--- config.mk ---
export PLATFORM = ihp-sg13g2
export DESIGN_NAME = muldiv_unit_flat
export DESIGN_NICKNAME = d
export VERILOG_FILES = /design/src/rtl/muldiv_if.sv /design/src/rtl/muldiv_unit.sv /design/src/flat_wrapper.sv
export SDC_FILE = /design/constraint.sdc
export NUM_CORES = 1
export LEC_CHECK = 0
export BUFFER_PORTS_ARGS = -buffer_cell sg13g2_buf_2
export CORE_MARGIN = 20
export CORE_UTILIZATION = 40
export CTS_BUF_LIST = sg13g2_buf_8
export DETAILED_ROUTE_END_ITERATION = 10
export HOLD_SLACK_MARGIN = 0.06
export PLACE_DENSITY = 0.52
export SYNTH_ARGS = -nofsm -noshare
export SYNTH_HDL_FRONTEND = slang
export SYNTH_SLANG_ARGS = --single-unit
--- constraint.sdc ---
create_clock -name clk -period 6.3 [get_ports clk]
set_input_delay 0.63 -clock clk [delete_from_list [all_inputs] [get_ports clk]]
set_output_delay 0.63 -clock clk [all_outputs]
set_load 0.05 [all_outputs]
--- src/rtl/muldiv_if.sv ---
// Start/busy/done handshake bundle between the control unit and the iterative
// multiply/divide unit.
interface muldiv_if #(
    parameter int WIDTH = 32
);
    logic             start;
    logic             kill;
    logic [2:0]       op;
    logic [WIDTH-1:0] a;
    logic [WIDTH-1:0] b;
    logic             busy;
    logic             done;
    logic [WIDTH-1:0] result;

    modport master (
        output start, kill, op, a, b,
        input  busy, done, result
    );

    modport slave (
        input  start, kill, op, a, b,
        output busy, done, result
    );
endinterface

--- src/rtl/muldiv_unit.sv ---
// Iterative RV32M multiply/divide: radix-2 shift-add multiply and restoring
// divide on operand magnitudes, fixed WIDTH-cycle iteration plus one finish cycle.
//
// state | meaning
// IDLE  | waiting for start; result holds last value
// RUN   | one product/quotient bit per cycle, WIDTH cycles
// FIN   | done pulse; result valid
module muldiv_unit #(
    parameter int WIDTH = 32
) (
    input  logic     clk,
    input  logic     rst,
    muldiv_if.slave  bus
);
    localparam int CNT_W = $clog2(WIDTH) + 1;

    typedef enum logic [1:0] {
        IDLE = 2'd0,
        RUN  = 2'd1,
        FIN  = 2'd2
    } state_t;

    state_t           state;
    logic [CNT_W-1:0] cnt;
    logic [2:0]       op_q;
    logic             neg_a;
    logic             neg_b;
    logic [WIDTH-1:0] hi;
    logic [WIDTH-1:0] lo;
    logic [WIDTH-1:0] m;
    logic             busy_q;
    logic             done_q;
    logic [WIDTH-1:0] result_q;

    logic             a_signed;
    logic             b_signed;
    logic             a_neg_in;
    logic             b_neg_in;
    logic [WIDTH-1:0] a_mag;
    logic [WIDTH-1:0] b_mag;

    always_comb begin
        a_signed = (bus.op == 3'b001) || (bus.op == 3'b010) ||
                   (bus.op == 3'b100) || (bus.op == 3'b110);
        b_signed = (bus.op == 3'b001) || (bus.op == 3'b100) || (bus.op == 3'b110);
        a_neg_in = a_signed & bus.a[WIDTH-1];
        b_neg_in = b_signed & bus.b[WIDTH-1];
        a_mag    = a_neg_in ? -bus.a : bus.a;
        b_mag    = b_neg_in ? -bus.b : bus.b;
    end

    // One iteration: lo holds multiplier / dividend bits, m the multiplicand / divisor.
    logic [WIDTH:0]   add_sum;
    logic [WIDTH:0]   shl;
    logic [WIDTH:0]   diff;
    logic [WIDTH-1:0] hi_nxt;
    logic [WIDTH-1:0] lo_nxt;

    always_comb begin
        add_sum = {1'b0, hi} + (lo[0] ? {1'b0, m} : {(WIDTH+1){1'b0}});
        shl     = {hi, lo[WIDTH-1]};
        diff    = shl - {1'b0, m};
        if (op_q[2]) begin
            hi_nxt = diff[WIDTH] ? shl[WIDTH-1:0] : diff[WIDTH-1:0];
            lo_nxt = {lo[WIDTH-2:0], ~diff[WIDTH]};
        end else begin
            hi_nxt = add_sum[WIDTH:1];
            lo_nxt = {add_sum[0], lo[WIDTH-1:1]};
        end
    end

    // Sign fix-up on the values produced by the final iteration.
    logic               sign_diff;
    logic [2*WIDTH-1:0] prod;
    logic [2*WIDTH-1:0] prod_s;
    logic [WIDTH-1:0]   quo_s;
    logic [WIDTH-1:0]   rem_s;
    logic [WIDTH-1:0]   fix;

    always_comb begin
        sign_diff = neg_a ^ neg_b;
        prod      = {hi_nxt, lo_nxt};
        prod_s    = sign_diff ? -prod : prod;
        // A zero divisor yields all-ones regardless of dividend sign.
        if (m == '0)
            quo_s = '1;
        else
            quo_s = sign_diff ? -lo_nxt : lo_nxt;
        rem_s = neg_a ? -hi_nxt : hi_nxt;
        case (op_q)
            3'b000:                 fix = prod_s[WIDTH-1:0];
            3'b001, 3'b010, 3'b011: fix = prod_s[2*WIDTH-1:WIDTH];
            3'b100, 3'b101:         fix = quo_s;
            default:                fix = rem_s;
        endcase
    end

    always_ff @(posedge clk or posedge rst) begin
        if (rst) begin
            state    <= IDLE;
            cnt      <= '0;
            op_q     <= '0;
            neg_a    <= 1'b0;
            neg_b    <= 1'b0;
            hi       <= '0;
            lo       <= '0;
            m        <= '0;
            busy_q   <= 1'b0;
            done_q   <= 1'b0;
            result_q <= '0;
        end else begin
            done_q <= 1'b0;
            case (state)
                IDLE: begin
                    if (bus.start && !bus.kill) begin
                        state  <= RUN;
                        busy_q <= 1'b1;
                        cnt    <= '0;
                        op_q   <= bus.op;
                        neg_a  <= a_neg_in;
                        neg_b  <= b_neg_in;
                        hi     <= '0;
                        lo     <= a_mag;
                        m      <= b_mag;
                    end
                end
                RUN: begin
                    if (bus.kill) begin
                        state  <= IDLE;
                        busy_q <= 1'b0;
                    end else begin
                        hi  <= hi_nxt;
                        lo  <= lo_nxt;
                        cnt <= cnt + 1'b1;
                        if (cnt == CNT_W'(WIDTH - 1)) begin
                            state    <= FIN;
                            done_q   <= 1'b1;
                            result_q <= fix;
                        end
                    end
                end
                FIN: begin
                    state  <= IDLE;
                    busy_q <= 1'b0;
                end
                default: begin
                    state  <= IDLE;
                    busy_q <= 1'b0;
                end
            endcase
        end
    end

    assign bus.busy   = busy_q;
    assign bus.done   = done_q;
    assign bus.result = result_q;
endmodule

--- src/flat_wrapper.sv ---
// flat-port wrapper written by rule: the top's interface ports become plain ports
module muldiv_unit_flat 
#(
    parameter int WIDTH = 32
)
  (clk, rst, bus_start, bus_kill, bus_op, bus_a, bus_b, bus_busy, bus_done, bus_result);
  muldiv_if #(.WIDTH(WIDTH)) bus_i ();
  input  logic clk;
  input  logic rst;
  input wire logic [$bits(bus_i.start)-1:0] bus_start;
  input wire logic [$bits(bus_i.kill)-1:0] bus_kill;
  input wire logic [$bits(bus_i.op)-1:0] bus_op;
  input wire logic [$bits(bus_i.a)-1:0] bus_a;
  input wire logic [$bits(bus_i.b)-1:0] bus_b;
  output wire logic [$bits(bus_i.busy)-1:0] bus_busy;
  output wire logic [$bits(bus_i.done)-1:0] bus_done;
  output wire logic [$bits(bus_i.result)-1:0] bus_result;
  assign bus_i.start = bus_start;
  assign bus_i.kill = bus_kill;
  assign bus_i.op = bus_op;
  assign bus_i.a = bus_a;
  assign bus_i.b = bus_b;
  assign bus_busy = bus_i.busy;
  assign bus_done = bus_i.done;
  assign bus_result = bus_i.result;
  muldiv_unit #(.WIDTH(WIDTH)) u_core (.clk(clk), .rst(rst), .bus(bus_i));
endmodule
==> results_dict.tcl, run 1 <==
set metrics [dict create \
    final_max_slew_viol_count 0 \
    numCtsBuffers 49 \
    gr-total-overflow 0 \
    core_um2 75120 \
    drv_fanout 1 \
    finalSetupTns_ps 0 \
    outcome "complete, but fails checks" \
    period_minus_slack_ps 4422 \
    ctsHoldBuffers 0 \
    num_antenna_cells 0 \
    grt_pass1_vias 17415 \
    tightest_slew_ps 877.7 \
    max_stage_delay_ps 420 \
    die_h_um 316.3 \
    final_cell_mix "nand2_1 (287), o21ai_1 (287), buf_1 (242), nor2_1 (181), a21oi_1 (176)" \
    fillers 4955 \
    io_pins 105 \
    floorplan.initialDensity_pct 40.66 \
    wl_per_cell_um 30.92 \
    taps 0 \
    critPathMaxFanout 8 \
    drc_errors 0 \
    drt_iter0_drc 1127 \
    yosys.area.top_type "dfrbpq_1" \
    h-tree-depth 5 \
    ff_latch_area_um2 7005 \
    syn_nets 2619 \
    nNetsFinal 2681 \
    power_mw 5.619 \
    gp_congestion 0.5111 \
    finalHoldViolations 0 \
    grt_pass1_wl_um 122300 \
    numPortBuffers 104 \
    start_kind "flip-flop" \
    multi_input_area_um2 19930 \
    final.period_utilization_pct 70.20 \
    path_cells "buf_1 -> nand2b_1 -> and2_1 -> a221oi_1 -> o21ai_1 -> a21o_1 -> a21o_1 -> a221oi_1 -> buf_1 -> buf_1 -> buf_1 -> mux2_1 -> nand2_1 -> and3_1 -> and4_1 -> buf_1 -> nand4_1 -> o21ai_1 -> xor2_1 -> a221oi_1 -> a21oi_1" \
    min_path_type "reg2reg" \
    criticalPathCategory "reg2reg" \
    utilization_pct 42.00 \
    drive_gt1_share_pct 6.596 \
    critical_path.most_common_cell "buf_1" \
    max_freq_mhz 226.1 \
    slew_headroom_pct 65.00 \
    clock_path_buffers 3 \
    die_area_um2 100100 \
    skew_ps 18.86 \
    holdWs_ps 263.5 \
    syn_area_um2 30540 \
    num_rows 72 \
    avgSynthCellArea_um2 11.99 \
    routed_wl_um 81120 \
    die_x_um 316.3 \
    rsz0062_at_grt "false" \
    cts.repair.resized 0 \
    clock_latency_ps 330 \
    power_leakage_nw 2814 \
    cts_sinks 143 \
    worst_ep_required_time_ps 6490 \
    grt_max_degree 17 \
    cts_root_buffer "buf_8" \
    yosys.area.top_type_share_pct 22.94 \
    ys_types 35 \
    dp_hpwl_um 66980 \
    ant_nets 0 \
    firstDrtPassIters 5 \
    vias_per_cell 6.787 \
    track_usage_pct 10.48 \
    routed-via-count 17803 \
    ys_seq_elements 143 \
    end_kind "flip-flop" \
    post-cts-setup-buffer-count 0 \
    power_density_nw_per_um2 178.1 \
    tritoncts "built" \
    setup_viol 0 \
    drv_cap 0 \
    synth_area_leaders "dfrbpq_1 (23%), o21ai_1 (8.5%), xnor2_1 (7.0%)" \
    peakVddDrop_mv 4.097 \
    area_growth_pct 3.291 \
    yosysWarnings 1 \
    synth_seq_area_share_pct 22.94 \
    worstPathArrival_ps 4610 \
    antenna_found_initial 0 \
    crit_slowest_cell "a221oi_1" \
    synthCells 2548 \
    violations "fanout limit" \
    clk_pin_slew_ps 30 \
]
worst paths after layout:
kind,end,from,slack (ps),cells after the start
setup / recovery,u_core.bus.result[26],u_core.hi[5],1880,21
hold / removal,u_core.bus.busy,u_core.state[1],260,1
setup reg to reg,u_core.bus.result[26],u_core.hi[5],1880,21
hold reg to reg,u_core.bus.busy,u_core.state[1],260,1
max in group asynchronous,u_core.hi[29],rst,4230,7
min in group asynchronous,u_core.m[9],rst,630,2
where the power goes:
| part | total [mW] | internal, mW | switching (mW) |
|---|---|---|---|
| registers | 1.65 | 1.47 | 0.179 |
| clock network | 0.922 | 0.577 | 0.343 |
| logic | 3.05 | 1.11 | 1.94 |
| total | 5.62 | 3.16 | 2.46 |
cell families after synthesis:
family,after synthesis,synth area share (%)
AOI/OAI and AO/OA,650,21.56
xor gates and xnor gates,226,10.74
buffers and inverters,460,11.83
DFF,143,22.94
muxes,51,3.030
and+or+nand+nor,1018,29.90
sequential cells by signal, indices dropped and copies added, names as in the netlist:
name	cells
u_core.bus.result	32
u_core.hi	32
u_core.lo	32
u_core.m	32
u_core.cnt	6
u_core.op_q	3
u_core.state	2
u_core.bus.busy	1
u_core.bus.done	1
u_core.neg_a	1
u_core.neg_b	1
cell usage after synthesis:
master / instances
or4_2: 1
nor4_2: 13
buf_2: 78
or3_1: 23
nand4_1: 31
nand2b_1: 66
nor2_1: 181
and3_1: 30
buf_4: 21
buf_8: 8
or4_1: 19
and2_1: 59
nand2b_2: 2
a22oi_1: 68
buf_16: 2
o21ai_1: 287
mux2_1: 51
dfrbpq_1: 143
a221oi_1: 75
inv_1: 125
nand3_1: 69
xnor2_1: 148
a21o_1: 44
nand2_1: 287
or2_1: 32
a21oi_1: 176
nor2b_1: 61
xor2_1: 78
nor3_1: 73
buf_1: 226
nor2b_2: 1
nor3_2: 3
and4_1: 11
nor4_1: 43
nand3b_1: 13
metrics by stage:
stage	area [um^2]	setup slack (ps)	cells
6_report	31550	1878	2623
5_1_grt	31550	1542	2623
4_1_cts	31550	1911	2623
3_5_place_dp	30310	1947	2559
3_3_place_gp	30310	2072	2559
2_1_floorplan	30540	3023	2548
layer usage:
layer	routed length (um)	global-route usage (%)
Metal2	41480	25.50
Metal4	3993	0.5374
Metal5	31	0
Metal3	35610	16.78
final cells by class:
class                   count  share of cell area (%)
multi-input cells        1945                   63.16
flip-flops and latches    143                   22.20
repair buffers            346                   8.558
clock buffers              49                   3.663
inverters                 125                   2.157
clock inverters            15                  0.2588
critical path: cells and delay by family (launching register included):
kind / cells / cell delay, ps
compound gates: 8 / 1570
xor+xnor: 1 / 130
buf+inv: 5 / 980
flops: 1 / 200
mux: 1 / 190
simple gates: 6 / 1220
(Power assumes the default switching activity.)
==> run 2, diff against run 1 <==
ABC_AREA = 1   (was unset)
PLACE_DENSITY = 0.55   (was 0.52)
clock period = 3.69 ns   (was 6.3 ns; I/O delays follow)
==> results_dict.tcl, run 2 <==
set metrics [dict create \
    floorplan.initialDensity_pct 40.87 \
    grt_max_degree 17 \
    clock_latency_ps 330 \
    numCtsBuffers 49 \
    ctsHoldBuffers 0 \
    gr-total-overflow 0 \
    period_minus_slack_ps 3860 \
    clk_pin_slew_ps 30 \
    yosys.area.top_type "dfrbpq_1" \
    finalWorstSetupSlack_ps -169.9 \
    start_kind "flip-flop" \
    r2r_start "u_core.hi[0]" \
    synth_area_leaders "dfrbpq_1 (27%), nand2_1 (9.4%), a21oi_1 (8.7%)" \
    clock_path_buffers 3 \
    power_mw 12.33 \
    antenna_found_initial 0 \
    ant_nets 0 \
    wl_metal3_um 30720 \
    max_stage_delay_ps 200 \
    drive_gt1_share_pct 17.12 \
    rsz0062_at_grt "true" \
    criticalPathCategory "reg2reg" \
    skew_ps 20.90 \
    drv_fanout 1 \
    h-tree-depth 5 \
    min_path_type "in2reg" \
    violations "fanout limit, setup timing" \
    crit_slowest_cell "dfrbpq_2" \
    nNetsFinal 2763 \
    io_pins 105 \
    finalHoldViolations 0 \
    max_freq_mhz 259.1 \
    num_antenna_cells 0 \
    outcome "complete, but fails checks" \
    power_leakage_nw 2187 \
    num_rows 66 \
    cts_sinks 143 \
    route.metal4.wl_um 3826 \
    synth_seq_area_share_pct 27.06 \
    fillers 4126 \
    ys_seq_elements 143 \
    firstDrtPassIters 4 \
    area_growth_pct 16.21 \
    hp-start "bus_b[31]" \
    holdWs_ps 255.0 \
    drt_iter0_drc 964 \
    grt_pass1_vias 15598 \
    final_common_cell "buf_1" \
    tightest_slew_ps 561.5 \
    setup_viol 17 \
    worst_ep_required_time_ps 3900 \
    routed-via-count 16245 \
    critPathMaxFanout 4 \
    post-place-ws_ps -68.12 \
    drv_cap 0 \
    gp_congestion 0.5196 \
    routed_wl_um 69200 \
    worstPathArrival_ps 4070 \
    ys_types 36 \
    yosysMostFrequentCell "nand2_1" \
    yosysWarnings 1 \
    final.period_utilization_pct 104.6 \
    crit_start "u_core.hi[0]" \
    core_um2 63350 \
    drc_errors 0 \
    wl_metal2_um 34570 \
    avgSynthCellArea_um2 11.39 \
    numPortBuffers 104 \
    die_x_um 294.4 \
    slew_headroom_pct 77.61 \
    syn_area_um2 25890 \
    critical_path.most_common_cell "buf_1" \
    hold_end "u_core.m[31]" \
    holdPathStages 3 \
    rr_endpoint "u_core.bus.result[29]" \
    end_kind "flip-flop" \
    final_max_slew_viol_count 0 \
    tritoncts "built" \
    taps 0 \
    syn_nets 2344 \
    finalSetupTns_ps -1618 \
    r2r_cells 46 \
    die_area_um2 86690 \
    cts_root_buffer "buf_8" \
    dp_hpwl_um 55870 \
    power_density_nw_per_um2 409.7 \
    synthTopCellsByCount "nand2_1 (336), inv_1 (284), nor2_1 (253)" \
    wl_per_cell_um 25.58 \
    ys.flop_type "dfrbpq_1" \
    peakVddDrop_mv 11.14 \
    yosys.area.top_type_share_pct 27.06 \
    track_usage_pct 10.23 \
    final_cell_mix "buf_1 (352), nand2_1 (309), inv_1 (293), nor2_1 (228), a21oi_1 (223)" \
    synthCells 2273 \
    die_h_um 294.4 \
    grt_pass1_wl_um 103800 \
    r2r_slack_ps -170 \
    vias_per_cell 6.006 \
]
[run 2: cells by family (layout without fill, tap and decap cells)]
kind of cell    Yosys count  count (layout)  share of synthesized area, %
buf+inv                 459             891                         14.07
compound gates          523             523                         19.19
xor+xnor                101             101                         5.662
flops                   143             143                         27.06
simple gates           1047            1047                         34.02
[run 2: timing repair]
action                                  4_1_cts  5_1_grt
gates resized for setup                       5      153
setup buffers                                 2       68
endpoints found under the setup margin        7       43
pin swaps                                     3       81
[run 2: metrics by stage]
step                cells  area [um^2]  util, %
finish               2705        30090    47.50
global route         2705        30090    47.50
CTS                  2643        28890    45.60
detailed placement   2577        27610    43.59
global placement     2577        27610    43.59
floorplan            2273        25890        -
[run 2: layout make-up]
| cell class | instances | area, um^2 | share of cell area [%] |
|---|---|---|---|
| Inverter | 316 | 1825 | 6.066 |
| Clock buffer | 49 | 1156 | 3.841 |
| Clock inverter | 15 | 81.65 | 0.2713 |
| Multi-Input combinational cell | 1671 | 15720 | 52.23 |
| Sequential cell | 143 | 7014 | 23.31 |
| Timing Repair Buffer | 511 | 4297 | 14.28 |
[run 2: worst max path at each step]
stage	to	slack (ps)
detailed placement	u_core.bus.result[24]	-70
CTS	u_core.bus.result[29]	0.08
floorplan	u_core.bus.result[21]	380
finish	u_core.bus.result[29]	-170
global route	u_core.bus.result[13]	-420
global placement	u_core.bus.result[24]	40
[run 2: metal layers]
layer | track usage [%] | vias up | share of wire, %
Metal2 | 24.64 | 7412 | 50
Metal4 | 0.2286 | 16 | 5.5
Metal1 | - | 8306 | -
Metal3 | 16.83 | 511 | 44
Metal5 | 0 | - | 0.12
[run 2: worst max-delay path: cells and delay by family, from the launching register on]
family / cells / cell delay (ps)
buffers and inverters: 23 / 1640
and+or+nand+nor: 18 / 1560
AOI/OAI and AO/OA: 5 / 350
DFF: 1 / 200
[run 2: power breakdown]
group	switching, mW	total (mW)	internal, mW
clock network	0.583	1.57	0.984
logic	4.79	7.60	2.81
registers	0.359	3.16	2.80
